$ cat src/rtl/del_fsm_multi.sv
// Delete sub-FSM for the cache controller: key, index and flush-all deletes.
// Optional post-delete verify cycle is enabled by defining DEL_FSM_VERIFY_EN.
module del_fsm_multi #(
    parameter int NUM_ENTRIES = 16,
    parameter int IDX_W       = $clog2(NUM_ENTRIES),
    parameter int LOOKUP_LAT  = 1
) (
    input  logic                             clk,
    input  logic                             rst,
    input  logic                             start,
    input  logic [1:0]                       mode,
    input  logic [IDX_W-1:0]                 idx_req,
    input  logic                             hit,
    input  logic [NUM_ENTRIES-1:0]           hit_idx,
    input  logic [NUM_ENTRIES-1:0]           valid_vec,
    output logic                             select_out,
    output logic                             delete_out,
    output logic [NUM_ENTRIES-1:0]           idx_out,
    output logic                             busy,
    output logic                             done,
    output logic                             error,
    output logic [2:0]                       err_code,
    output logic [$clog2(NUM_ENTRIES+1)-1:0] del_count
);

    localparam int LAT_W = (LOOKUP_LAT > 1) ? $clog2(LOOKUP_LAT) : 1;
    localparam int CNT_W = $clog2(NUM_ENTRIES + 1);

    localparam logic [1:0] MODE_KEY = 2'b00;
    localparam logic [1:0] MODE_IDX = 2'b01;
    localparam logic [1:0] MODE_ALL = 2'b10;

    localparam logic [2:0] ERR_NONE   = 3'b000;
    localparam logic [2:0] ERR_MISS   = 3'b001;
    localparam logic [2:0] ERR_INDEX  = 3'b010;
    localparam logic [2:0] ERR_MODE   = 3'b011;
`ifdef DEL_FSM_VERIFY_EN
    localparam logic [2:0] ERR_VERIFY = 3'b100;
`endif

    typedef enum logic [2:0] {
        ST_IDLE,
        ST_LOOKUP,
        ST_CHECK,
        ST_DELETE,
`ifdef DEL_FSM_VERIFY_EN
        ST_VERIFY,
`endif
        ST_FLUSH,
        ST_DONE,
        ST_ERROR
    } state_t;

    state_t                 state_reg, state_next;
    logic [1:0]             mode_reg, mode_next;
    logic [IDX_W-1:0]       idx_reg, idx_next;
    logic [NUM_ENTRIES-1:0] saved_idx_reg, saved_idx_next;
    logic [IDX_W-1:0]       ptr_reg, ptr_next;
    logic [LAT_W-1:0]       lat_cnt_reg, lat_cnt_next;
    logic [2:0]             err_code_reg, err_code_next;
    logic [CNT_W-1:0]       del_count_reg, del_count_next;

    // One-hot decodes of the flush pointer and the latched index request.
    // An out-of-range request decodes to all zeros, which reads as invalid.
    logic [NUM_ENTRIES-1:0] ptr_onehot;
    logic [NUM_ENTRIES-1:0] req_onehot;
    logic [NUM_ENTRIES-1:0] hit_lowest;
    logic                   ptr_valid;
    logic                   req_valid;

    generate
        for (genvar gi = 0; gi < NUM_ENTRIES; gi++) begin : g_decode
            assign ptr_onehot[gi] = (ptr_reg == IDX_W'(gi));
            assign req_onehot[gi] = (idx_reg == IDX_W'(gi));
        end
    endgenerate

    assign hit_lowest = hit_idx & (~hit_idx + NUM_ENTRIES'(1));
    assign ptr_valid  = |(ptr_onehot & valid_vec);
    assign req_valid  = |(req_onehot & valid_vec);

    always_ff @(posedge clk) begin
        if (rst) begin
            state_reg     <= ST_IDLE;
            mode_reg      <= '0;
            idx_reg       <= '0;
            saved_idx_reg <= '0;
            ptr_reg       <= '0;
            lat_cnt_reg   <= '0;
            err_code_reg  <= ERR_NONE;
            del_count_reg <= '0;
        end else begin
            state_reg     <= state_next;
            mode_reg      <= mode_next;
            idx_reg       <= idx_next;
            saved_idx_reg <= saved_idx_next;
            ptr_reg       <= ptr_next;
            lat_cnt_reg   <= lat_cnt_next;
            err_code_reg  <= err_code_next;
            del_count_reg <= del_count_next;
        end
    end

    always_comb begin
        state_next     = state_reg;
        mode_next      = mode_reg;
        idx_next       = idx_reg;
        saved_idx_next = saved_idx_reg;
        ptr_next       = ptr_reg;
        lat_cnt_next   = lat_cnt_reg;
        err_code_next  = err_code_reg;
        del_count_next = del_count_reg;
        select_out     = 1'b0;
        delete_out     = 1'b0;
        idx_out        = '0;
        busy           = (state_reg != ST_IDLE);
        done           = 1'b0;
        error          = 1'b0;

        case (state_reg)
            ST_IDLE: begin
                if (start) begin
                    err_code_next  = ERR_NONE;
                    del_count_next = '0;
                    mode_next      = mode;
                    idx_next       = idx_req;
                    case (mode)
                        MODE_KEY: begin
                            lat_cnt_next = LAT_W'(LOOKUP_LAT - 1);
                            state_next   = ST_LOOKUP;
                        end
                        MODE_IDX: state_next = ST_CHECK;
                        MODE_ALL: begin
                            ptr_next   = '0;
                            state_next = ST_FLUSH;
                        end
                        default: begin
                            err_code_next = ERR_MODE;
                            state_next    = ST_ERROR;
                        end
                    endcase
                end
            end

            ST_LOOKUP: begin
                if (lat_cnt_reg == '0) begin
                    state_next = ST_CHECK;
                end else begin
                    lat_cnt_next = lat_cnt_reg - LAT_W'(1);
                end
            end

            // Only KEY and IDX operations reach CHECK.
            ST_CHECK: begin
                if (mode_reg == MODE_KEY) begin
                    if (hit && (hit_idx != '0)) begin
                        saved_idx_next = hit_lowest;
                        state_next     = ST_DELETE;
                    end else begin
                        err_code_next = ERR_MISS;
                        state_next    = ST_ERROR;
                    end
                end else begin
                    if (req_valid) begin
                        saved_idx_next = req_onehot;
                        state_next     = ST_DELETE;
                    end else begin
                        err_code_next = ERR_INDEX;
                        state_next    = ST_ERROR;
                    end
                end
            end

            ST_DELETE: begin
                delete_out     = 1'b1;
                idx_out        = saved_idx_reg;
                select_out     = (mode_reg == MODE_IDX);
                del_count_next = CNT_W'(1);
`ifdef DEL_FSM_VERIFY_EN
                state_next     = ST_VERIFY;
`else
                state_next     = ST_DONE;
`endif
            end

`ifdef DEL_FSM_VERIFY_EN
            // The memory should have cleared the cell during DELETE.
            ST_VERIFY: begin
                if ((valid_vec & saved_idx_reg) != '0) begin
                    err_code_next = ERR_VERIFY;
                    state_next    = ST_ERROR;
                end else begin
                    state_next = ST_DONE;
                end
            end
`endif

            ST_FLUSH: begin
                if (ptr_valid) begin
                    delete_out     = 1'b1;
                    select_out     = 1'b1;
                    idx_out        = ptr_onehot;
                    del_count_next = del_count_reg + CNT_W'(1);
                end
                if (ptr_reg == IDX_W'(NUM_ENTRIES - 1)) begin
                    state_next = ST_DONE;
                end else begin
                    ptr_next = ptr_reg + IDX_W'(1);
                end
            end

            ST_DONE: begin
                done       = 1'b1;
                state_next = ST_IDLE;
            end

            ST_ERROR: begin
                error      = 1'b1;
                state_next = ST_IDLE;
            end

            default: state_next = ST_IDLE;
        endcase
    end

    assign err_code  = err_code_reg;
    assign del_count = del_count_reg;

endmodule

$ cat config.mk
export PLATFORM = ihp-sg13g2
export DESIGN_NAME = del_fsm_multi
export DESIGN_NICKNAME = d
export VERILOG_FILES = /design/src/rtl/del_fsm_multi.sv
export SDC_FILE = /design/constraint.sdc
export NUM_CORES = 1
export LEC_CHECK = 0
export BUFFER_PORTS_ARGS = -buffer_cell sg13g2_buf_1
export CAP_MARGIN = 20
export CORE_AREA = 18 18 127 141
export DETAILED_ROUTE_END_ITERATION = 10
export DIE_AREA = 0 0 145 159
export GPL_ROUTABILITY_DRIVEN = 0
export PLACE_DENSITY = 0.58
export REMOVE_ABC_BUFFERS = 1
export SLEW_MARGIN = 15
export SYNTH_ARGS = -nofsm -noshare
export SYNTH_HDL_FRONTEND = slang
export SYNTH_SLANG_ARGS = --single-unit
$ cat constraint.sdc
create_clock -name clk -period 1.8 [get_ports clk]
set_input_delay 0.36 -clock clk [delete_from_list [all_inputs] [get_ports clk]]
set_output_delay 0.36 -clock clk [all_outputs]
set_load 0.01 [all_outputs]
Word level (Yosys, flattened, before mapping)
Cells that the tools add are included.
{ "op_classes": {"add_sub_neg": 4, "eq_ne": 49, "n_mux": 35, "bitwise_logic": 4, "reduce_logical": 23} }
{ "op_table": {"columns": ["cell", "count"], "rows": [
  ["4-bit == test (second input constant)", 16],
  ["16-bit two-way mux", 4],
  ["16-bit AND", 3],
  ["4-bit by 3-bit == test with 1-bit output (second input constant)", 8],
  ["16-bit case mux with 2 select lines", 1],
  ["16-bit OR reduction", 2],
  ["3-bit two-way mux", 10],
  ["16-bit by 1-bit adder with 16-bit output (second input constant)", 1],
  ["4-bit by 2-bit == test with 1-bit output (second input constant)", 4],
  ["16-bit inverter", 1],
  ["16-bit nonzero test", 1],
  ["3-bit case mux with 5 select lines", 1],
  ["5-bit case mux with 3 select lines", 1],
  ["4-bit two-way mux", 3],
  ["3-bit AND reduction", 4],
  ["5-bit two-way mux", 2],
  ["2-bit != test (second input constant)", 5],
  ["3-bit == test (second input constant)", 3],
  ["3-bit case mux with 3 select lines", 1],
  ["4-bit by 1-bit == test with 1-bit output (second input constant)", 2],
  ["4-bit logical NOT", 2],
  ["4-bit case mux with 2 select lines", 1],
  ["4-bit AND reduction", 2],
  ["2-bit nonzero test", 4],
  ["19 further kinds", 33]
]} }
{ "totals": {"ff_bits": 38, "in_bits": 42, "output_inout_bits": 29, "wordCells": 123} }

Longest topological paths before layout
Gate-level depths: netlist of the first run.
{ "depth": {"word_depth": 6, "mapped_depth": 8, "mapped_depth_nobuf": 6} }

Least setup slack after synthesis of the first run
OpenSTA, ideal clock, no wires.
{ "synth_path": {"path_type": "input to register", "startpoint": "in hit_idx[2]", "endpoint": "reg saved_idx_reg[12]", "setup_time_ns": 0.122, "arrival_ns": 1.373, "required_time_ns": 1.678, "path_slack_ns": 0.305, "stages": 7, "n_path_buf": 1, "cell_sequence": "or3_1 -> nor4_2 -> a21o_2 -> nor2_1 -> nand2_2 -> buf_8 -> mux2_1"} }
{ "synth_via": {"elab_chain_cells": 5, "word_cells_on_any_way": 9, "classes_between": "add/sub: 1; eq/ne: 1; mux: 2; bitwise: 2; reduce/logical: 3"} }
{ "synth_rtl": {"columns": ["item", "line", "source"], "rows": [
  ["start, declared", "14", "input logic [NUM_ENTRIES-1:0] hit_idx,"],
  ["16-bit inverter", "78", "assign hit_lowest = hit_idx & (~hit_idx + NUM_ENTRIES'(1));"],
  ["16-bit by 1-bit adder with 16-bit output", "78", null],
  ["16-bit AND", "78", null],
  ["16-bit two-way mux", "156", "if (hit && (hit_idx != '0)) begin"],
  ["16-bit two-way mux", "155", "if (mode_reg == MODE_KEY) begin"],
  ["end signal, assigned", "96", "saved_idx_reg <= saved_idx_next;"],
  ["end, declared", "57", "logic [NUM_ENTRIES-1:0] saved_idx_reg, saved_idx_next;"]
]} }
Several ways; a longest one is shown, not always the timed one. The select of a mux whose other input is x is not followed.
A chain may end at the register's enable or synchronous reset.

Final worst setup path of the first run
{ "layout_path": {"startpoint": "reg state_reg[1]", "endpoint": "out idx_out[5]"} }
{ "layout_via": {"elab_chain_cells": 2, "word_cells_on_any_way": 3, "classes_between": "eq/ne: 2; mux: 1"} }
{ "layout_rtl": {"columns": ["item", "line", "source"], "rows": [
  ["start, declared", "54", "state_t state_reg, state_next;"],
  ["start signal, assigned", "93", "state_reg <= state_next;"],
  ["3-bit == test or 3-bit by 2-bit == test with 1-bit output (tied branches)", "120", "case (state_reg)"],
  ["16-bit case mux with 2 select lines (*)", "120", null],
  ["end, declared", "18", "output logic [NUM_ENTRIES-1:0] idx_out,"]
]} }
Every way passes the cells marked *; elsewhere a longest branch is shown, timed or not.

==> impl_metrics.ini, run 1 <==
[status]
status = complete, no violations

[grt]
grt_use_total_pct = 8.09
grt_pass1_wl_microns = 21100
grt-ovfl-total = 0
grt_start_max_net_pins = 9
antenna_found_initial = 0
grt_pass1_vias = 3275

[timing]
timing.slew.headroom_pct = 87.5
worst_pin_slew_ps = 314
setup_slack_ps = 141
period_needed_ps = 1660
hold_viol_final = 0
rsz0062_at_grt = no
timing.setup.tns_ps = 0
timing.final.crit_share_pct = 92.2
slew_viol_final = 0
drv_fanout = 0
skew_ps = 7.73
clock.fmax_mhz = 603
setup_viol = 0

[cts]
clk_pin_slew_ps = 50
hold_buffers = 0
cts_tree = done
cts_buffer_depth = 2
root_buffer = buf_4
numCtsBuffers = 9
cts.sinks = 36
h-tree-depth = 3
clkLatencyLatePin_ps = 230

[logic_synthesis]
synth_common_cells = nand2_1, dfrbpq_1, o21ai_1
synth_top_area_share_pct = 34.0
ys_seq_elements = 36
synth_comb_area_leader = simple AND/OR/NAND/NOR gates
synthXorXnorAreaFrac_pct = 0
synth_sequential_area_ratio_pct = 34.0
synth_most_common_cell = nand2_1
ys_top_cells_by_area = dfrbpq_1, o21ai_1, nand2_1, mux2_1, nor2_1
synthFlopType = dfrbpq_1
synth_area_sq_mm = 0.00519
yosysWarnings = 1
synth_compound_area_share_pct = 18.0
syn-instance-count = 394
synthMuxAreaShare_pct = 5.97
synthSimpleGateAreaFrac_pct = 33.8
yosys.area.top_type = dfrbpq_1
synth_cell_types = 36
syn_area_per_cell_sq_um = 13.2

[min_path]
hold_path.class = in2reg

[setup_path]
cp_common_cell = buf_1
arrival_ps = 1300
endpoint_kind = primary output
setup.worst_path.start_class = register
critical-path-slowest-cell = dfrbpq_1
crit_type = reg2out
critPathMaxFanout = 8
path_buf_inv = 4
cp.required_ps = 1440
critical_path.max_stage_delay_ps = 200
path_cells = buf_1 -> nand3b_1 -> buf_2 -> buf_1 -> o21ai_1 -> buf_1
cp_top_family = buffers and inverters

[final_layout]
finish.utilization_pct = 47.2
drive_gt1_share_pct = 4.91
num_antenna_cells = 0
nets = 570
stdcell_count = 530
largest_reg_flops = 16
syn_to_final_growth_pct = 19.3

[detailed_routing]
via_per_inst = 6.01
wl_microns = 13500
highest_layer = Metal4
drc_errors = 0
drtIter0Drc = 175
dr_total_vias = 3183
ant_nets = 0
wl_per_cell_microns = 25.4
wl_metal2_microns = 6810
wl_metal3_microns = 6080
drtPass1Iterations = 5
metal4_length_microns = 595

[floorplan]
fp.dieH_microns = 159
tapCellCount = 0
ios = 71
die_w_microns = 145
coreArea_sq_mm = 0.0131
fp-row-count = 32
dieArea_sq_mm = 0.0231
start_util_pct = 39.6

[placed_design]
hpwl_microns = 11200
dp.cells = 516
dp_slack_ps = 173
numPortBuffers = 69

[power_and_ir_drop]
p_leak_nw = 443
cellPowerDensity_mw_per_mm2 = 333
p_total_mw = 2.06
ir_drop_v = 0.00390

[flow_run]
drv_cap = 0
## cells in the final DEF (no fill, tap or decap)
master and count:
or4_1 2, nand3_1 24, or2_2 2, a21oi_1 25
nor2_2 1, a21o_2 1, and2_1 12, nor2_1 34
nor3_1 14, mux2_1 15, o21ai_1 35, tielo 1
buf_8 1, and4_1 2, buf_1 104, nand2b_1 9
nand2_1 38, dfrbpq_1 34, or3_1 3, buf_2 8
and3_1 6, nand4_1 4, a21o_1 9, nor4_2 1
buf_4 9, nor4_1 15, or2_1 4, a22oi_1 16
inv_1 33, nand3b_1 5, tiehi 36, mux4_1 1
a221oi_1 6, nor2b_1 17, dfrbpq_2 2, nand2_2 1
## area by class of cell
| cell class | instances | area, sq um |
|---|---|---|
| fill | 858 | 6920 |
| inverter | 29 | 158 |
| tie | 37 | 269 |
| multi-input combinational | 302 | 3000 |
| sequential | 36 | 1770 |
| clock buffer | 9 | 131 |
| clock inverter | 4 | 21.8 |
| timing repair buffer | 113 | 851 |
## worst min-delay path, delay by kind of cell
kind	cells	cell delay, ps
AOI/OAI and AO/OA	1	50
and+or+nand+nor	1	30
buffers and inverters	1	50
## final timing paths
kind / end / start / cells after the start / slack (ps)
max: idx_out[5] / state_reg[1]$_SDFFE_PP0P_ / 6 / 140
min: idx_reg[3]$_SDFFE_PP0P_ / idx_req[3] / 3 / 290
min reg2reg: saved_idx_reg[3]$_SDFFE_PP0P_ / saved_idx_reg[3]$_SDFFE_PP0P_ / 2 / 310
max reg2reg: err_code[0]$_SDFFE_PP0P_ / idx_reg[0]$_SDFFE_PP0P_ / 8 / 210
## where the power goes
part	total [mW]	internal, mW	switching [mW]
combinational	0.474	0.178	0.296
sequential	1.19	1.15	0.0376
clock	0.398	0.190	0.207
total	2.06	1.52	0.541
## metal layers
layer / track usage [%] / up-vias
Metal1: - / 1645
Metal2: 20.9 / 1460
Metal3: 12.5 / 78
Metal4: 0 / 0
Metal5: 0 / -
## cells by family (layout without fill, tap and decap cells)
kind of cell / Yosys count / count (layout)
simple gates: 194 / 194
compound gates: 92 / 92
buf+inv: 54 / 155
flops: 36 / 36
mux: 16 / 16
other cells: 2 / 37
## metrics by stage
stage	cell area, sq um	hold slack [ps]
after floorplan	5190	269
after global placement	6030	288
after detailed placement	6030	296
after CTS	6180	278
after global routing	6200	272
final	6200	294
## repair_timing
| action | 4_1_cts | 5_1_grt |
|---|---|---|
| setup buffers | 0 | 1 |
| resized for setup | 0 | 5 |
| setup endpoints to repair | 0 | 5 |
| hold endpoints to repair | 0 | 0 |
No activity file was read; power rests on OpenSTA's default activity.
==> inputs of run 2 (changes only) <==
HOLD_SLACK_MARGIN = 0.12   (was not set)
RECOVER_POWER = 25   (was not set)
==> run 2 against run 1 <==
Design area barely moved. Fmax is 0.11% higher. Die area stayed put. Clock skew about the same. Non-clock buffer count is the same. Critical path type unchanged. Largest cell class unchanged.
==> impl_metrics.ini, run 2 (synthesized netlist as in run 1, its figures left out) <==
[detailed_routing]
via_per_inst = 6.02
metal4_length_microns = 472
drc_errors = 0
wl_metal2_microns = 6940
drtPass1Iterations = 4
wl_microns = 13500
ant_nets = 0
wl_metal3_microns = 6090
wl_per_cell_microns = 25.5
dr_total_vias = 3188
drtIter0Drc = 170

[timing]
timing.setup.tns_ps = 0
rsz0062_at_grt = no
setup_viol = 0
hold_viol_final = 0
timing.slew.headroom_pct = 87.3
clock.fmax_mhz = 603
worst_pin_slew_ps = 318
timing.final.crit_share_pct = 92.1
slew_viol_final = 0
skew_ps = 7.99
drv_fanout = 0
period_needed_ps = 1660

[power_and_ir_drop]
cellPowerDensity_mw_per_mm2 = 333
p_leak_nw = 443
ir_drop_v = 0.00390

[setup_path]
cp.required_ps = 1440
endpoint_kind = primary output
critical_path.max_stage_delay_ps = 200
critPathMaxFanout = 8
cp_common_cell = buf_1
setup.worst_path.start_class = register
critical-path-slowest-cell = dfrbpq_1
path_cells = buf_1 -> nand3b_1 -> buf_2 -> buf_1 -> o21ai_1 -> buf_1
crit_type = reg2out
arrival_ps = 1300

[cts]
cts_tree = done
h-tree-depth = 3
numCtsBuffers = 9
clk_pin_slew_ps = 50
root_buffer = buf_4
cts.sinks = 36
cts_buffer_depth = 2
hold_buffers = 0
clkLatencyLatePin_ps = 230

[status]
status = complete, no violations

[grt]
grt_start_max_net_pins = 9
grt-ovfl-total = 0
grt_pass1_wl_microns = 21100
grt_use_total_pct = 8.09
antenna_found_initial = 0
grt_pass1_vias = 3275

[final_layout]
final_common_cell = buf_1
drive_gt1_share_pct = 4.53
multi_input_area_sq_mm = 0.00300
nFillCells = 859
nets = 570
num_antenna_cells = 0
syn_to_final_growth_pct = 19.2
stdcell_count = 530
stdcell_area_sq_mm = 0.00619
layout_common_cells = buf_1, nand2_1, tiehi
largest_reg_flops = 16
seq_area_sq_mm = 0.00177

[min_path]
hold_path.class = in2reg

[floorplan]
fp-row-count = 32
tapCellCount = 0
die_w_microns = 145
start_util_pct = 39.6
dieArea_sq_mm = 0.0231
ios = 71
fp.dieH_microns = 159
coreArea_sq_mm = 0.0131

[placed_design]
placed_area_sq_mm = 0.00603
numPortBuffers = 69
hpwl_microns = 11200
dp.cells = 516

[flow_run]
drv_cap = 0
## run 2: power breakdown
part,internal (mW),total (mW),switching [mW]
Sequential,1.15,1.19,0.0379
Combinational,0.177,0.474,0.297
Clock,0.190,0.400,0.210
## run 2: what timing repair did
action	CTS	global route
setup endpoints to repair	0	5
gates resized for setup	0	5
setup buffers	0	1
## run 2: worst paths after layout
check	start	end	slack, ps	cells past startpoint
max	state_reg[1]$_SDFFE_PP0P_	idx_out[5]	140	6
min	idx_req[0]	idx_reg[0]$_SDFFE_PP0P_	290	3
max reg2reg	idx_reg[0]$_SDFFE_PP0P_	err_code[0]$_SDFFE_PP0P_	200	8
min reg2reg	err_code[0]$_SDFFE_PP0P_	err_code[0]$_SDFFE_PP0P_	310	2
## run 2: metrics by stage
| stage | util, % | hold WS (ps) | setup slack, ps | total power [mW] |
|---|---|---|---|---|
| CTS | 47.1 | 278 | 10.0 | 2.07 |
| global placement | 45.9 | 288 | 199 | 1.67 |
| global route | 47.2 | 272 | 9.69 | 2.17 |
| floorplan | - | 269 | 236 | 1.47 |
| detailed placement | 45.9 | 296 | 173 | 1.67 |
| finish | 47.2 | 291 | 143 | 2.06 |
## run 2: final cells by class
type / count / share of cell area (%)
Multi-Input combinational cell: 302 / 48.4
Sequential cell: 36 / 28.5
Timing Repair Buffer: 113 / 13.7
Tie cell: 37 / 4.34
Inverter: 29 / 2.55
Clock buffer: 9 / 2.11
Clock inverter: 4 / 0.351
## run 2: worst max-delay path, delay by kind of cell (launching register included)
kind	cells	cell delay, ps
buffers and inverters	4	600
flip-flops	1	200
AO/OA/AOI/OAI	1	130
AND/OR/NAND/NOR	1	150
## run 2: metal layers
layer,up-vias,share of wire (%),track usage [%]
Metal4,0,3.5,0
Metal1,1645,-,-
Metal2,1463,51,20.9
Metal3,80,45,12.5
Metal5,-,0,0
==> inputs of run 3 (changes only) <==
CORE_AREA = 18 18 157 174   (was 18 18 127 141)
DIE_AREA = 0 0 175 192   (was 0 0 145 159)
PLACE_DENSITY = 0.39   (was 0.58)
==> run 3 against run 2 <==
Via count decreased by 2.8%. Fmax increased by 0.40%. Non-clock buffer count decreased by 2. Utilization decreased by 18 points. Sequential power about the same. Critical path depth decreased by 1. Global-route usage decreased by 1.7 points. Wire length increased by 13%. Critical path type unchanged. Critical endpoint is now idx_out[12].
==> impl_metrics.ini, run 3 (synthesized netlist as in run 1, its figures left out) <==
[status]
status = complete, no violations

[floorplan]
ios = 71
dieArea_sq_mm = 0.0336
tapCellCount = 0
start_util_pct = 24.2
fp.dieH_microns = 192
fp-row-count = 41
coreArea_sq_mm = 0.0215
die_w_microns = 175

[timing]
setup_viol = 0
drv_fanout = 0
hold_viol_final = 0
timing.final.crit_share_pct = 91.7
clock.fmax_mhz = 606
period_needed_ps = 1650
skew_ps = 2.42
slew_viol_final = 0
setup_slack_ps = 149
worst_pin_slew_ps = 287
timing.setup.tns_ps = 0
timing.slew.headroom_pct = 88.6
rsz0062_at_grt = no

[power_and_ir_drop]
p_total_mw = 2.31
p_leak_nw = 952
p_seq_share_pct = 51.9
p_int_mw = 1.72
pwr-share-clk_pct = 26.8
p_switching_uw = 593
p_sw_share_pct = 25.7
ir_drop_v = 0.00417
combPwrFrac_pct = 21.4
cellPowerDensity_mw_per_mm2 = 367

[cts]
cts.sinks = 36
numCtsBuffers = 9
clk_pin_slew_ps = 30
cts_setup_buffers = 0
cts_buffer_depth = 2
ctsResizeCount = 0
h-tree-depth = 3
hold_buffers = 0
cts_tree = done
root_buffer = buf_8
clkLatencyLatePin_ps = 180

[setup_path]
cp.required_ps = 1440
endpoint_kind = primary output
r2r_start = state_reg[2]$_SDFFE_PP0P_
r2r_setup_slack_ps = 310
crit_type = reg2out
cp-startpoint = state_reg[1]$_SDFFE_PP0P_
critPathMaxFanout = 8
setup.worst_path.start_class = register
arrival_ps = 1290
timing.rr.end = saved_idx_reg[6]$_SDFFE_PP0P_
reg2reg_depth = 8

[placed_design]
hpwl_microns = 12700
numPortBuffers = 69
dp_slack_ps = 153
dp.cells = 515

[final_layout]
drive_gt1_share_pct = 4.92
layout_common_cells = buf_1, nand2_1, tiehi
largest_reg_flops = 16
nets = 568
syn_to_final_growth_pct = 21.1
stdcell_count = 528
final_common_cell = buf_1
num_antenna_cells = 0
finish.utilization_pct = 29.3

[detailed_routing]
wl_microns = 15300
dr_total_vias = 3099
wl_per_cell_microns = 29.0
via_per_inst = 5.87
wl_metal3_microns = 6590
metal4_length_microns = 180
ant_nets = 0
drtIter0Drc = 171
drtPass1Iterations = 4
wl_metal2_microns = 8530
drc_errors = 0
highest_layer = Metal4

[grt]
antenna_found_initial = 0
grt_pass1_vias = 3392
grt_pass1_wl_microns = 23600
grt_use_total_pct = 6.41
grt-ovfl-total = 0
grt_start_max_net_pins = 9

[min_path]
hold_path.class = reg2reg
hold_path_depth = 2
min_to = idx_reg[1]$_SDFFE_PP0P_
min-delay-start = idx_reg[1]$_SDFFE_PP0P_

[flow_run]
drv_cap = 0
==> run 3: cell types whose count changed in the layout (fill, tap and decap cells not counted), sizes merged <==
cell	delta
buf	-2
==> run 3: through the flow <==
step / instance area [sq um] / hold slack (ps)
final: 6290 / 305
after floorplan: 5190 / 269
after global routing: 6290 / 335
after global placement: 6050 / 289
after CTS: 6280 / 304
after detailed placement: 6050 / 295
==> run 3: critical path, stage by stage (launching register included) <==
cell and delay [ps]:
dfrbpq_1 190, buf_1 150, nand3b_1 290, buf_1 220, o21ai_1 150, buf_1 120
==> run 3: worst max path at each step <==
| stage | to | slack, ps | cells after the start |
|---|---|---|---|
| after detailed placement | saved_idx_reg[6]$_SDFFE_PP0P_ | 150 | 9 |
| after CTS | delete_out | 30 | 7 |
| after floorplan | del_count[4]$_SDFFE_PP0P_ | 240 | 6 |
| after global routing | select_out | 4 | 8 |
| final | idx_out[12] | 150 | 5 |
| after global placement | saved_idx_reg[5]$_SDFFE_PP0P_ | 180 | 9 |
==> run 3: area by class of cell <==
cell class / instances / area, sq um
repair buffers: 111 / 860
clock inverters: 4 / 21.8
inverters: 29 / 158
fillers: 1566 / 15200
tie cells: 37 / 269
flip-flops and latches: 36 / 1770
clock buffers: 9 / 212
multi-input cells: 302 / 3000
==> run 3: power groups by stage <==
stage          registers [mW]  clock network, mW  logic (mW)
2_1_floorplan            1.21                  0       0.259
3_5_place_dp             1.21                  0       0.496
4_1_cts                  1.20              0.633       0.498
5_1_grt                  1.21              0.672       0.560
6_report                 1.20              0.618       0.493
3_3_place_gp             1.21                  0       0.500
==> run 3: layer usage <==
metal | GRT usage (%) | up-vias
Metal5 | 0 | -
Metal4 | 0 | 0
Metal3 | 9.62 | 35
Metal2 | 17.0 | 1420
Metal1 | - | 1644
